==> src/rtl/instr_byte_tx_pkg.sv <==
// instr_pkg: instruction word layout, transmitter states and byte-split helpers
// shared by the transmit side and any receive-side reassembly logic.
package instr_pkg;
    localparam int OPCODE_W = 3;
    localparam int ADDR_W   = 13;
    localparam int BYTE_W   = 8;

    typedef struct packed {
        logic [OPCODE_W-1:0] opcode;
        logic [ADDR_W-1:0]   addr;
    } instr_t;

    typedef enum logic [1:0] {IDLE, HI, LO} tx_state_t;

    function automatic logic [BYTE_W-1:0] hi_byte(input instr_t i);
        return {i.opcode, i.addr[ADDR_W-1:BYTE_W]};
    endfunction

    function automatic logic [BYTE_W-1:0] lo_byte(input instr_t i);
        return i.addr[BYTE_W-1:0];
    endfunction
endpackage

==> src/rtl/instr_byte_tx_fifo.sv <==
// instr_fifo: synchronous instruction FIFO; pointers carry one extra wrap bit
// so full and empty are distinguished without a separate counter.
module instr_fifo
    import instr_pkg::*;
#(
    parameter int DEPTH = 2,
    localparam int AW = $clog2(DEPTH)
) (
    input  logic          CLK_CTRL,
    input  logic          RESET,
    input  logic          i_push,
    input  instr_t        i_data,
    input  logic          i_pop,
    output instr_t        o_head,
    output logic          o_full,
    output logic          o_empty,
    output logic [AW:0]   o_count
);
    instr_t      r_mem [DEPTH];
    logic [AW:0] r_wr_ptr;
    logic [AW:0] r_rd_ptr;
    logic        w_wr_en;

    assign o_count = r_wr_ptr - r_rd_ptr;
    assign o_full  = o_count == (AW+1)'(DEPTH);
    assign o_empty = o_count == '0;
    assign o_head  = r_mem[r_rd_ptr[AW-1:0]];
    assign w_wr_en = i_push && !o_full;

    always_ff @(posedge CLK_CTRL) begin
        if (RESET) begin
            r_wr_ptr <= '0;
            r_rd_ptr <= '0;
        end else begin
            if (w_wr_en)
                r_wr_ptr <= r_wr_ptr + 1'b1;
            if (i_pop && !o_empty)
                r_rd_ptr <= r_rd_ptr + 1'b1;
        end
    end

    always_ff @(posedge CLK_CTRL) begin
        if (w_wr_en)
            r_mem[r_wr_ptr[AW-1:0]] <= i_data;
    end
endmodule

==> src/rtl/instr_byte_tx.sv <==
// instr_byte_tx: buffers instructions and writes each one to memory as two bytes
// (high byte first) with a wait-stated grant and an auto-incrementing address.
module instr_byte_tx
    import instr_pkg::*;
#(
    parameter int                FIFO_DEPTH = 2,
    parameter logic [ADDR_W-1:0] BASE_ADDR  = 13'h0000
) (
    input  logic                CLK_CTRL,
    input  logic                RESET,
    input  logic                INSTR_VALID,
    output logic                INSTR_READY,
    input  logic [OPCODE_W-1:0] OPCODE,
    input  logic [ADDR_W-1:0]   ADDR_IR,
    input  logic                ADDR_LOAD,
    input  logic [ADDR_W-1:0]   ADDR_IN,
    input  logic                BUS_GRANT,
    output logic [BYTE_W-1:0]   DATA_BUS,
    output logic                DATA_OE,
    output logic                WR,
    output logic [ADDR_W-1:0]   MEM_ADDR,
    output logic                BYTE_PHASE,
    output logic                BUSY
);
    localparam int AW = $clog2(FIFO_DEPTH);

    tx_state_t         r_state;
    tx_state_t         w_next;
    logic [ADDR_W-1:0] r_mem_addr;
    instr_t            w_head;
    logic              w_full;
    logic              w_empty;
    logic [AW:0]       w_count;
    logic              w_push;
    logic              w_pop;

    assign INSTR_READY = !w_full && !RESET;
    assign w_push      = INSTR_VALID && INSTR_READY;
    assign w_pop       = r_state == LO && BUS_GRANT;

    instr_fifo #(.DEPTH(FIFO_DEPTH)) u_fifo (
        .CLK_CTRL (CLK_CTRL),
        .RESET    (RESET),
        .i_push   (w_push),
        .i_data   ({OPCODE, ADDR_IR}),
        .i_pop    (w_pop),
        .o_head   (w_head),
        .o_full   (w_full),
        .o_empty  (w_empty),
        .o_count  (w_count)
    );

    always_ff @(posedge CLK_CTRL) begin
        if (RESET) begin
            r_state    <= IDLE;
            r_mem_addr <= BASE_ADDR;
        end else begin
            r_state <= w_next;
            if (r_state == IDLE && ADDR_LOAD)
                r_mem_addr <= ADDR_IN;
            else if (r_state != IDLE && BUS_GRANT)
                r_mem_addr <= r_mem_addr + 1'b1;
        end
    end

    always_comb begin
        w_next     = r_state;
        WR         = r_state != IDLE;
        DATA_OE    = r_state != IDLE;
        BYTE_PHASE = r_state == LO;
        MEM_ADDR   = r_mem_addr;
        BUSY       = r_state != IDLE || !w_empty;
        DATA_BUS   = r_state == HI ? hi_byte(w_head) : r_state == LO ? lo_byte(w_head) : '0;
        case (r_state)
            IDLE:    if (!w_empty) w_next = HI;
            HI:      if (BUS_GRANT) w_next = LO;
            // stay busy if anything remains after this pop, counting a same-cycle push
            LO:      if (BUS_GRANT) w_next = (w_count != (AW+1)'(1) || w_push) ? HI : IDLE;
            default: w_next = IDLE;
        endcase
    end
endmodule

==> config.mk <==
export PLATFORM = asap7
export DESIGN_NAME = instr_byte_tx
export DESIGN_NICKNAME = d
export VERILOG_FILES = /design/src/rtl/instr_byte_tx_pkg.sv /design/src/rtl/instr_byte_tx_fifo.sv /design/src/rtl/instr_byte_tx.sv
export SDC_FILE = /design/constraint.sdc
export NUM_CORES = 1
export LEC_CHECK = 0
export ABC_AREA = 1
export BUFFER_PORTS_ARGS = -buffer_cell BUFx2_ASAP7_75t_R
export CAP_MARGIN = 20
export CORE_ASPECT_RATIO = 1.2
export CORE_MARGIN = 1.2
export CORE_UTILIZATION = 35
export CORNER = BC
export CTS_CLUSTER_SIZE = 12
export DETAILED_ROUTE_END_ITERATION = 8
export PLACE_DENSITY_LB_ADDON = 0.1
export SKIP_LAST_GASP = 1
export SLEW_MARGIN = 15
export SYNTH_ARGS = -nofsm -noshare
export SYNTH_HDL_FRONTEND = slang
export SYNTH_SLANG_ARGS = --single-unit
==> constraint.sdc <==
# times in ps, capacitances in fF
create_clock -name CLK_CTRL -period 155 [get_ports CLK_CTRL]
set_input_delay 7.75 -clock CLK_CTRL [delete_from_list [all_inputs] [get_ports CLK_CTRL]]
set_output_delay 7.75 -clock CLK_CTRL [all_outputs]
set_load 1 [all_outputs]
==> impl_metrics.json, run 1 <==
{
  "worstSetupEndpointType": "output pin",
  "drt-vias-per-instance": 5.54,
  "syn-num-nets": 354,
  "critical_path.top_delay_family": "flip-flops",
  "cts-root-buf": "BUFx4_ASAP7_75t_R",
  "share_of_post_route_cells_with_drive_strength_above_1_pct": 56.3,
  "clock.fmax_mhz": 5180,
  "worst_ep_arrival_time_ps": 185,
  "floorplan.core_area_um2": 113,
  "maxCapViolations": 0,
  "initial_utilization_pct": 35.8,
  "route.detailed.wl_per_inst_um": 1.59,
  "first_global_vias": 3504,
  "timing.final.setup_violations": 60,
  "final_gp_congestion": 0.532,
  "maximum_number_of_pins_on_one_net_before_global_route_repair": 17,
  "die_area_um2": 174,
  "synth_area_leaders": "DFFHQNx1_ASAP7_75t_R 37%, NAND2x1_ASAP7_75t_R 16%, OAI21x1_ASAP7_75t_R 14%, AOI21x1_ASAP7_75t_R 6.3%, NOR2x1_ASAP7_75t_R 5.0%",
  "post_synthesis_cell_area_um2": 40.6,
  "clk_pin_slew_worst_paths_ps": 24,
  "totalPowerFinal_w": 0.00159,
  "numCtsBuffers": 5,
  "multi_input_area_um2": 25.3,
  "die-height_um": 14.2,
  "ys_seq_area_share_pct": 37.3,
  "floorplan.die.width_um": 12.2,
  "synth_largest_type_area_fraction_pct": 37.3,
  "ys_warn_count": 1,
  "status": "finished, violations left",
  "antenna-diode-count": 0,
  "max-vdd-ir-drop_mv": 9.72,
  "period_needed_ps": 193,
  "row_count": 43,
  "dpl_worst_slack_ps": -16.2,
  "clkLatencyLatePin_ps": 46,
  "netlist.top_cell.by_area": "DFFHQNx1_ASAP7_75t_R",
  "areaGrowthSynthToFinish_pct": 58.6,
  "worst_clock_skew_on_the_final_layout_ps": 4.17,
  "io-pin-count": 60,
  "crit_path_start_kind": "register",
  "synth.most_common_cell": "NAND2x1_ASAP7_75t_R",
  "finish.net_count": 555,
  "netlist_top_cells_count": "75 x NAND2x1_ASAP7_75t_R, 52 x DFFHQNx1_ASAP7_75t_R, 48 x OAI21x1_ASAP7_75t_R",
  "grt_use_total_pct": 7.30,
  "synth.lib_cells_used.distinct": 22,
  "path_class": "register to output pin",
  "worst_path_cell_with_the_longest_stage_delay": "DFFHQNx1_ASAP7_75t_R",
  "final.period_utilization_pct": 125,
  "drtPass1Iterations": 2,
  "worstPathCellList": "BUFx3 -> NOR2x2 -> INVx2 -> AO21x1 -> AO21x1 -> NAND2x1 -> BUFx3",
  "globalRoute.totalOverflow": 0,
  "totalWireLength_um": 967,
  "cellPowerDensity_mw_per_mm2": 24600,
  "port_buffers": 59,
  "dpl.hpwl_um": 692,
  "netlist_instances": 320,
  "sequential_cell_area_um2": 15.2,
  "cts_tree": "built",
  "clock_sink_count": 52,
  "crit_path_max_incr_delay_ps": 47,
  "mean_instance_size_in_the_synthesized_netlist_um2": 0.127,
  "hold_viol_final": 0,
  "rsz0062_at_grt": "yes",
  "ys_seq_elements": 52,
  "first_iter_violations": 37,
  "post_dp_cell_area_um2": 51.8,
  "cp_num_buf_inv": 3,
  "final_design_area_no_fill_um2": 64.4,
  "antenna_left": 0,
  "yosys_most_used_dff": "DFFHQNx1_ASAP7_75t_R",
  "wp_data_required_ps": 147,
  "utilization_pct": 56.8,
  "async_flop_share_pct": 0,
  "hold_path_class": "input pin to register",
  "failing_checks": "negative setup slack",
  "setup_ws_ps": -38.1,
  "htree_levels": 2,
  "final_max_slew_viol_count": 0,
  "slew_at_the_pin_with_the_worst_max_slew_slack_ps": 37.0,
  "timing.max_slew.rel_slack_pct": 88.4,
  "critPathMaxFanout": 3,
  "fillCellCount": 647,
  "clock_tree.buffer_depth": 2,
  "num_vias": 3368,
  "residual_drc_count": 0,
  "timing.setup.tns_ps": -1329,
  "power.static_leakage_nw": 44.6,
  "grt_first_pass_wirelength_um": 1630
}
-- worst register-to-register path: cells and delay by family (launching register included) --
| kind | cells | stage delay (ps) |
|---|---|---|
| buffers and inverters | 3 | 45 |
| DFF | 1 | 42 |
| AOI/OAI and AO/OA | 2 | 38 |
| and+or+nand+nor | 2 | 27 |
| xor gates and xnor gates | 1 | 23 |
-- kinds of logic after synthesis --
kind of cell | after synthesis | share of synthesized area, %
simple gates | 113 | 25.1
compound gates | 107 | 29.6
flops | 52 | 37.3
buf+inv | 45 | 6.75
xor+xnor | 3 | 1.18
-- sequential cells by signal, indices dropped and copies added (netlist names), named ones only --
| name | flops |
|---|---|
| u_fifo.r_mem | 32 |
| MEM_ADDR | 13 |
| u_fifo.r_wr_ptr | 2 |
| u_fifo.r_rd_ptr | 2 |
| r_state | 2 |
-- placed cells by master, fill, tap and decap left out --
master | synthesis | routed
OA21x2_ASAP7_75t_R | 14 | 14
AND3x4_ASAP7_75t_R | 0 | 1
DFFHQNx1_ASAP7_75t_R | 52 | 52
AND2x2_ASAP7_75t_R | 6 | 4
NAND2x1_ASAP7_75t_R | 75 | 44
AOI221x1_ASAP7_75t_R | 2 | 2
BUFx24_ASAP7_75t_R | 0 | 1
BUFx6f_ASAP7_75t_R | 4 | 26
AND3x1_ASAP7_75t_R | 3 | 2
NOR3x1_ASAP7_75t_R | 1 | 1
BUFx3_ASAP7_75t_R | 2 | 63
XNOR2x2_ASAP7_75t_R | 1 | 1
BUFx2_ASAP7_75t_R | 9 | 116
NOR2x2_ASAP7_75t_R | 3 | 11
INVx2_ASAP7_75t_R | 1 | 5
INVx3_ASAP7_75t_R | 0 | 2
INVx4_ASAP7_75t_R | 0 | 1
INVx5_ASAP7_75t_R | 0 | 2
OAI21x1_ASAP7_75t_R | 48 | 48
AOI21x1_ASAP7_75t_R | 22 | 22
BUFx12f_ASAP7_75t_R | 0 | 4
AO21x1_ASAP7_75t_R | 14 | 13
BUFx4_ASAP7_75t_R | 0 | 5
NAND2x2_ASAP7_75t_R | 1 | 32
XOR2x2_ASAP7_75t_R | 2 | 2
NOR2x1_ASAP7_75t_R | 23 | 15
AO32x1_ASAP7_75t_R | 7 | 7
AND2x4_ASAP7_75t_R | 0 | 2
INVx1_ASAP7_75t_R | 29 | 21
BUFx4f_ASAP7_75t_R | 0 | 1
OR4x1_ASAP7_75t_R | 1 | 1
AO21x2_ASAP7_75t_R | 0 | 1
-- what timing repair did --
action,in CTS,in global routing
endpoints found under the setup margin,58,63
hold buffers,69,0
pin swaps,24,25
gates cloned,7,0
endpoints found under the hold margin,48,0
setup buffers,15,4
gates resized for setup,80,26
-- report_power, final --
part           total, W  internal, W  switching (W)
Clock          0.000356     0.000177       0.000179
Combinational  0.000493     0.000273       0.000220
Sequential     0.000737     0.000655      0.0000828
-- stage by stage --
| step | cells | hold slack [ps] |
|---|---|---|
| floorplan | 320 | 9.01 |
| global placement | 506 | 25.8 |
| detailed placement | 506 | 25.4 |
| CTS | 605 | 0.0622 |
| global route | 608 | 0.0569 |
| finish | 608 | 1.10 |
-- routing by layer --
layer	up-vias	GRT usage [%]	wire length [µm]	share of wire (%)
M4	31	1.88	44	4.6
M2	1795	14.3	364	38
M7	-	0	0	0
M6	0	0	0	0
M3	95	16.9	527	54
M1	1447	-	-	-
M5	0	1.96	30	3.1
-- final cells by class --
cell class                 instances  area share, %
clock inverter                     1          0.158
inverter                          30           2.40
sequential                        52           23.5
clock buffer                       7           1.58
timing repair buffer             209           29.3
tap                               86           3.89
multi-input combinational        223           39.2
-- final timing paths --
| kind | from | end | slack (ps) | cells after the start |
|---|---|---|---|---|
| worst min register to register | u_fifo.r_mem[1][6]$_DFFE_PP_ | u_fifo.r_mem[1][6]$_DFFE_PP_ | 35 | 1 |
| worst max register to register | u_fifo.r_wr_ptr[1]$_SDFFE_PP0P_ | u_fifo.r_mem[0][4]$_DFFE_PP_ | -30 | 8 |
| worst max-delay path | r_state[1]$_SDFFE_PP0P_ | DATA_BUS[6] | -38 | 7 |
| worst min-delay path | ADDR_IR[8] | u_fifo.r_mem[1][8]$_DFFE_PP_ | 1 | 5 |
Note: power is estimated with default switching activity, not from simulation.
==> run 2: changes to the inputs <==
--- a/config.mk
+++ b/config.mk
@@ -5,7 +5,7 @@
 export SDC_FILE = /design/constraint.sdc
 export NUM_CORES = 1
 export LEC_CHECK = 0
-export ABC_AREA = 1
+export ABC_AREA = 0
 export BUFFER_PORTS_ARGS = -buffer_cell BUFx2_ASAP7_75t_R
 export CAP_MARGIN = 20
 export CORE_ASPECT_RATIO = 1.2
==> run 2 against run 1 <==
Effect of this change: the run still ends with negative setup slack unresolved; combinational power is 9.7% higher; clock power hardly changed; count of clock-buffer cells in the layout is 1 lower; sequential share of layout area is 1.9 points higher; cell area is 7.5% lower; utilization is 2.7 points lower; wire length is 4.8% higher; setup slack better by 5.1 ps; sequential cell count stayed put; power is 2.5% higher; die area is 1.0% lower; non-clock buffer count is 23 lower; highest routed layer unchanged.
==> impl_metrics.json, run 2 <==
{
  "grt.m3_usage_pct": 15.8,
  "grt_use_total_pct": 7.09,
  "totalPowerFinal_w": 0.00163,
  "async_flop_share_pct": 0,
  "netlist.top_cell.by_area": "DFFHQNx1_ASAP7_75t_R",
  "synth.lib_cells_used.distinct": 32,
  "clk_pin_slew_worst_paths_ps": 23,
  "final.period_utilization_pct": 121,
  "maxCapViolations": 0,
  "areaGrowthSynthToFinish_pct": 48.5,
  "timing.max_slew.rel_slack_pct": 79.3,
  "cts-root-buf": "BUFx4_ASAP7_75t_R",
  "period_needed_ps": 188,
  "timing.final.setup_violations": 62,
  "netlist_top_cells_count": "57 x INVx1_ASAP7_75t_R, 52 x DFFHQNx1_ASAP7_75t_R, 30 x AO21x1_ASAP7_75t_R",
  "rsz0062_at_grt": "yes",
  "utilization_pct": 54.1,
  "largest_register_ff_count": 32,
  "residual_drc_count": 0,
  "wp_data_required_ps": 147,
  "worstSetupEndpointType": "output pin",
  "maximum_number_of_pins_on_one_net_before_global_route_repair": 18,
  "final_max_slew_viol_count": 0,
  "commonest_non_fill_non_tap_cells_in_the_layout": "114 x BUFx2_ASAP7_75t_R, 53 x INVx1_ASAP7_75t_R, 51 x DFFHQNx1_ASAP7_75t_R",
  "ys_seq_elements": 52,
  "num_vias": 3505,
  "row_count": 42,
  "floorplan.die.width_um": 12.2,
  "hold_viol_final": 0,
  "ys_seq_area_share_pct": 37.8,
  "layout_commonest_cell": "BUFx2_ASAP7_75t_R",
  "clock_tree.buffer_depth": 2,
  "synth.most_common_cell": "INVx1_ASAP7_75t_R",
  "clock.fmax_mhz": 5320,
  "drt-vias-per-instance": 5.87,
  "synth_largest_type_area_fraction_pct": 37.8,
  "netlist_instances": 334,
  "share_of_post_route_cells_with_drive_strength_above_1_pct": 52.4,
  "antenna-diode-count": 0,
  "cts_tree": "built",
  "finish.net_count": 546,
  "holdPathStages": 5,
  "power.static_leakage_nw": 40.9,
  "globalRoute.totalOverflow": 0,
  "synth_area_leaders": "DFFHQNx1_ASAP7_75t_R 38%, AO21x1_ASAP7_75t_R 6.5%, INVx1_ASAP7_75t_R 6.2%, AND3x1_ASAP7_75t_R 6.1%, OA21x2_ASAP7_75t_R 5.9%",
  "final_gp_congestion": 0.522,
  "synth-simple-area-share_pct": 26.6,
  "cellPowerDensity_mw_per_mm2": 27300,
  "drtPass1Iterations": 3,
  "max-vdd-ir-drop_mv": 10.4,
  "synth_xor_xnor_area_share_pct": 2.40,
  "first_iter_violations": 52,
  "totalWireLength_um": 1010,
  "numCtsBuffers": 5,
  "port_buffers": 59,
  "worst_clock_skew_on_the_final_layout_ps": 3.93,
  "status": "finished, violations left",
  "route.detailed.wl_per_inst_um": 1.70,
  "most_used_routing_layer_in_global_routing": "M3",
  "placed_cells_incl_taps": 502,
  "post_synth_fa_ha_maj_area_fraction_pct": 0,
  "antenna_left": 0,
  "clkLatencyLatePin_ps": 46,
  "die-height_um": 14.1,
  "yosys_most_used_dff": "DFFHQNx1_ASAP7_75t_R",
  "clock_sink_count": 52,
  "post_synthesis_cell_area_um2": 40.1,
  "floorplan.core_area_um2": 110,
  "combinational_family_with_the_most_area_after_synthesis": "simple AND/OR/NAND/NOR gates",
  "crit_path_start_kind": "register",
  "timing.setup.tns_ps": -1108,
  "failing_checks": "negative setup slack",
  "initial_utilization_pct": 36.4,
  "worst_ep_arrival_time_ps": 180,
  "critPathMaxFanout": 6,
  "grt_first_pass_wirelength_um": 1570,
  "io-pin-count": 60,
  "die_area_um2": 172,
  "hold_path_class": "input pin to register",
  "gr-usage-m2_pct": 14.0,
  "synth-compound-area-share_pct": 23.1,
  "instances_no_fill": 597,
  "first_global_vias": 3461,
  "grt.m4_usage_pct": 2.24,
  "mean_instance_size_in_the_synthesized_netlist_um2": 0.120,
  "ys_warn_count": 1,
  "r2r_cells": 4,
  "htree_levels": 2,
  "path_class": "register to output pin",
  "setup_ws_ps": -33.0,
  "slew_at_the_pin_with_the_worst_max_slew_slack_ps": 66.1,
  "dpl.hpwl_um": 704,
  "syn-num-nets": 368
}
## run 2: cells by family after synthesis
kind of cell / count (synthesis)
simple gates: 116
xor+xnor: 6
compound gates: 84
buf+inv: 76
flops: 52
## run 2: worst paths after layout
kind / start / to / slack (ps)
hold / removal: ADDR_IN[1] / MEM_ADDR[1]$_SDFFE_PP0P_ / 0.8
hold reg to reg: u_fifo.r_mem[0][5]$_DFFE_PP_ / u_fifo.r_mem[0][5]$_DFFE_PP_ / 44
setup reg to reg: MEM_ADDR[0]$_SDFFE_PP0P_ / MEM_ADDR[12]$_SDFFE_PP0P_ / -25
setup / recovery: r_state[0]$_SDFFE_PP0P_ / DATA_BUS[6] / -33
## run 2: critical path, stage by stage (launching register included)
cell and delay [ps]:
DFFHQNx1_ASAP7_75t_R 42, BUFx3_ASAP7_75t_R 19, NAND2x2_ASAP7_75t_R 14, INVx3_ASAP7_75t_R 10, AO22x2_ASAP7_75t_R 19, OA21x2_ASAP7_75t_R 16, BUFx3_ASAP7_75t_R 13
## run 2: report_power, final
group	internal, W	leakage (nW)	total, W	switching [W]
Clock	0.000174	0.984	0.000358	0.000185
Combinational	0.000315	31.7	0.000541	0.000225
Sequential	0.000666	8.17	0.000727	0.0000605
## run 2: final cells by class
| class | count | area, µm² |
|---|---|---|
| Fill cell | 633 | 50.6 |
| Multi-Input combinational cell | 209 | 22.2 |
| Timing Repair Buffer | 186 | 16.0 |
| Sequential cell | 52 | 15.2 |
| Inverter | 57 | 2.60 |
| Tap cell | 84 | 2.45 |
| Clock buffer | 6 | 0.948 |
| Clock inverter | 2 | 0.190 |
| Timing Repair inverter | 1 | 0.0583 |
## run 2: what timing repair did
| item | in CTS | in global routing |
|---|---|---|
| setup buffers | 11 | 9 |
| hold buffers | 61 | 0 |
| gates resized for setup | 20 | 38 |
| hold endpoints to repair | 49 | 0 |
| pin swaps | 23 | 41 |
| gates cloned | 5 | 2 |
| setup endpoints to repair | 59 | 64 |
## run 2: through the flow
step / hold WS, ps / worst slack (ps) / instance area, µm²
after CTS: 0.127 / -33.6 / 57.4
after global routing: 0.740 / -37.2 / 59.6
after detailed placement: 22.0 / -29.4 / 49.7
after global placement: 21.6 / -28.1 / 49.7
after floorplan: 12.8 / -46.4 / 40.3
final: 0.811 / -33.0 / 59.6
## run 2: per-layer routing
metal	share of wire, %	wire (µm)
M3	53	533
M5	3.5	35
M7	0	0
M2	38	381
M4	6.1	62
M6	0	0
==> run 3: changes to the inputs <==
--- a/config.mk
+++ b/config.mk
@@ -14,7 +14,8 @@
 export CORNER = BC
 export CTS_CLUSTER_SIZE = 12
 export DETAILED_ROUTE_END_ITERATION = 8
-export PLACE_DENSITY_LB_ADDON = 0.1
+export PLACE_DENSITY = 0.57
+export SETUP_SLACK_MARGIN = 20.0
 export SKIP_LAST_GASP = 1
 export SLEW_MARGIN = 15
 export SYNTH_ARGS = -nofsm -noshare
==> run 3 against run 2 <==
Effect of this change: the run still ends with negative setup slack unresolved; sequential share of layout area is 0.31 points lower; cell count is 1.0% higher; count of clock-buffer cells in the layout stayed put; global-route usage is 0.13 points lower; largest cell class unchanged; highest routed layer unchanged.
==> impl_metrics.json, run 3 (synthesized netlist as in run 2, its figures left out) <==
{
  "cts_tree": "built",
  "die_area_um2": 172,
  "wp_data_required_ps": 147,
  "cts-root-buf": "BUFx4_ASAP7_75t_R",
  "power.static_leakage_nw": 42.0,
  "globalRoute.totalOverflow": 0,
  "floorplan.die.width_um": 12.2,
  "hold_path_class": "input pin to register",
  "worst_clock_skew_on_the_final_layout_ps": 3.57,
  "critPathMaxFanout": 3,
  "utilization_pct": 54.7,
  "port_buffers": 59,
  "clock.fmax_mhz": 5280,
  "die-height_um": 14.1,
  "drtPass1Iterations": 4,
  "final.period_utilization_pct": 122,
  "max-vdd-ir-drop_mv": 10.4,
  "floorplan.core_area_um2": 110,
  "hold-worst-slack_ps": 0.611,
  "p_clk_share_pct": 17.9,
  "maxCapViolations": 0,
  "crit_path_start_kind": "register",
  "ff_to_ff_setup_slack_ps": -32,
  "slew_at_the_pin_with_the_worst_max_slew_slack_ps": 62.1,
  "combPwrFrac_pct": 35.4,
  "grt_use_total_pct": 6.96,
  "residual_drc_count": 0,
  "areaGrowthSynthToFinish_pct": 50.3,
  "clock_tree.buffer_depth": 2,
  "timing.final.setup_violations": 63,
  "worstSetupEndpointType": "output pin",
  "grt_first_pass_wirelength_um": 1560,
  "p_int_w": 0.00110,
  "post_dp_cell_area_um2": 50.0,
  "failing_checks": "negative setup slack",
  "sequential_cell_area_um2": 15.2,
  "multi_input_area_um2": 21.9,
  "setup_ws_ps": -34.4,
  "status": "finished, violations left",
  "commonest_non_fill_non_tap_cells_in_the_layout": "107 x BUFx2_ASAP7_75t_R, 57 x BUFx3_ASAP7_75t_R, 51 x DFFHQNx1_ASAP7_75t_R",
  "totalWireLength_um": 998,
  "drt-vias-per-instance": 5.89,
  "antenna_left": 0,
  "clkLatencyLatePin_ps": 45,
  "numCtsBuffers": 5,
  "row_count": 42,
  "fillCellCount": 604,
  "hold_viol_final": 0,
  "dpl.hpwl_um": 694,
  "rsz0062_at_grt": "yes",
  "route.detailed.wl_per_inst_um": 1.66,
  "share_of_post_route_cells_with_drive_strength_above_1_pct": 54.1,
  "clock_sink_count": 52,
  "final_design_area_no_fill_um2": 60.3,
  "net-switching-power_w": 0.000467,
  "final_gp_congestion": 0.524,
  "finish.net_count": 552,
  "first_iter_violations": 42,
  "period_needed_ps": 189,
  "totalPowerFinal_w": 0.00156,
  "htree_levels": 2,
  "initial_utilization_pct": 36.4,
  "power.share.sequential_pct": 46.6,
  "layout_commonest_cell": "BUFx2_ASAP7_75t_R",
  "antenna-diode-count": 0,
  "first_global_vias": 3402,
  "timing.max_slew.rel_slack_pct": 80.6,
  "largest_register_ff_count": 32,
  "netSwitchingFraction_pct": 29.9,
  "timing.setup.tns_ps": -1422,
  "num_vias": 3553,
  "worst_ep_arrival_time_ps": 182,
  "cellPowerDensity_mw_per_mm2": 25900,
  "maximum_number_of_pins_on_one_net_before_global_route_repair": 33,
  "clk_pin_slew_worst_paths_ps": 23,
  "io-pin-count": 60,
  "path_class": "register to output pin",
  "final_max_slew_viol_count": 0
}
[run 3: cell types whose count changed in the layout (fill, tap and decap cells not counted), moves of 3 or more]
cell                previous run  this run
AND2x4_ASAP7_75t_R             6         3
BUFx2_ASAP7_75t_R            114       107
BUFx3_ASAP7_75t_R             48        57
BUFx6f_ASAP7_75t_R            23        27
INVx1_ASAP7_75t_R             53        49
INVx3_ASAP7_75t_R              2         5
[run 3: worst paths after layout]
| check | depth (start not counted) | start | to |
|---|---|---|---|
| worst max register to register | 8 | u_fifo.r_rd_ptr[0]$_SDFFE_PP0P_ | u_fifo.r_mem[1][11]$_DFFE_PP_ |
| worst min register to register | 2 | u_fifo.r_mem[0][3]$_DFFE_PP_ | u_fifo.r_mem[0][3]$_DFFE_PP_ |
| worst max-delay path | 6 | u_fifo.r_rd_ptr[0]$_SDFFE_PP0P_ | BUSY |
| worst min-delay path | 5 | ADDR_IN[4] | MEM_ADDR[4]$_SDFFE_PP0P_ |
[run 3: cell type report]
| cell class | count | area share (%) |
|---|---|---|
| inverter | 57 | 4.42 |
| tap | 84 | 4.06 |
| clock buffer | 6 | 1.04 |
| multi-input combinational | 207 | 36.3 |
| timing repair inverter | 1 | 0.169 |
| clock inverter | 2 | 0.290 |
| timing repair buffer | 194 | 28.5 |
| sequential | 52 | 25.2 |
[run 3: per-layer routing]
| layer | up-vias | GRT usage (%) | wire length [µm] |
|---|---|---|---|
| M1 | 1496 | - | - |
| M2 | 1863 | 14.2 | 369 |
| M3 | 168 | 15.4 | 522 |
| M4 | 26 | 2.33 | 78 |
| M5 | 0 | 1.67 | 28 |
| M6 | 0 | 0 | 0 |
| M7 | - | 0 | 0 |
[run 3: power groups by stage]
stage	logic, W	registers, W	clock network (W)
6_report	0.000554	0.000729	0.000280
5_1_grt	0.000579	0.000734	0.000296
4_1_cts	0.000514	0.000727	0.000282
3_5_place_dp	0.000445	0.000748	0
2_1_floorplan	0.000319	0.000749	0
3_3_place_gp	0.000444	0.000748	0
[run 3: per-stage QoR]
step / setup WS, ps / cells
2_1_floorplan: -46.4 / 334
3_3_place_gp: -19.0 / 504
3_5_place_dp: -21.4 / 504
4_1_cts: -36.2 / 590
5_1_grt: -40.1 / 603
6_report: -34.4 / 603
[run 3: repair_timing]
item | CTS | global route
setup endpoints to repair | 68 | 71
pin swaps | 32 | 24
gates resized for setup | 27 | 43
gates cloned | 5 | 2
hold buffers | 60 | 0
setup buffers | 13 | 11
hold endpoints to repair | 48 | 0
[run 3: critical path: stages, from the launching register on]
cell and delay (ps):
DFFHQNx1_ASAP7_75t_R 45, XNOR2x2_ASAP7_75t_R 28, BUFx3_ASAP7_75t_R 14, BUFx6f_ASAP7_75t_R 12
AND2x4_ASAP7_75t_R 14, NAND2x2_ASAP7_75t_R 8, BUFx3_ASAP7_75t_R 14
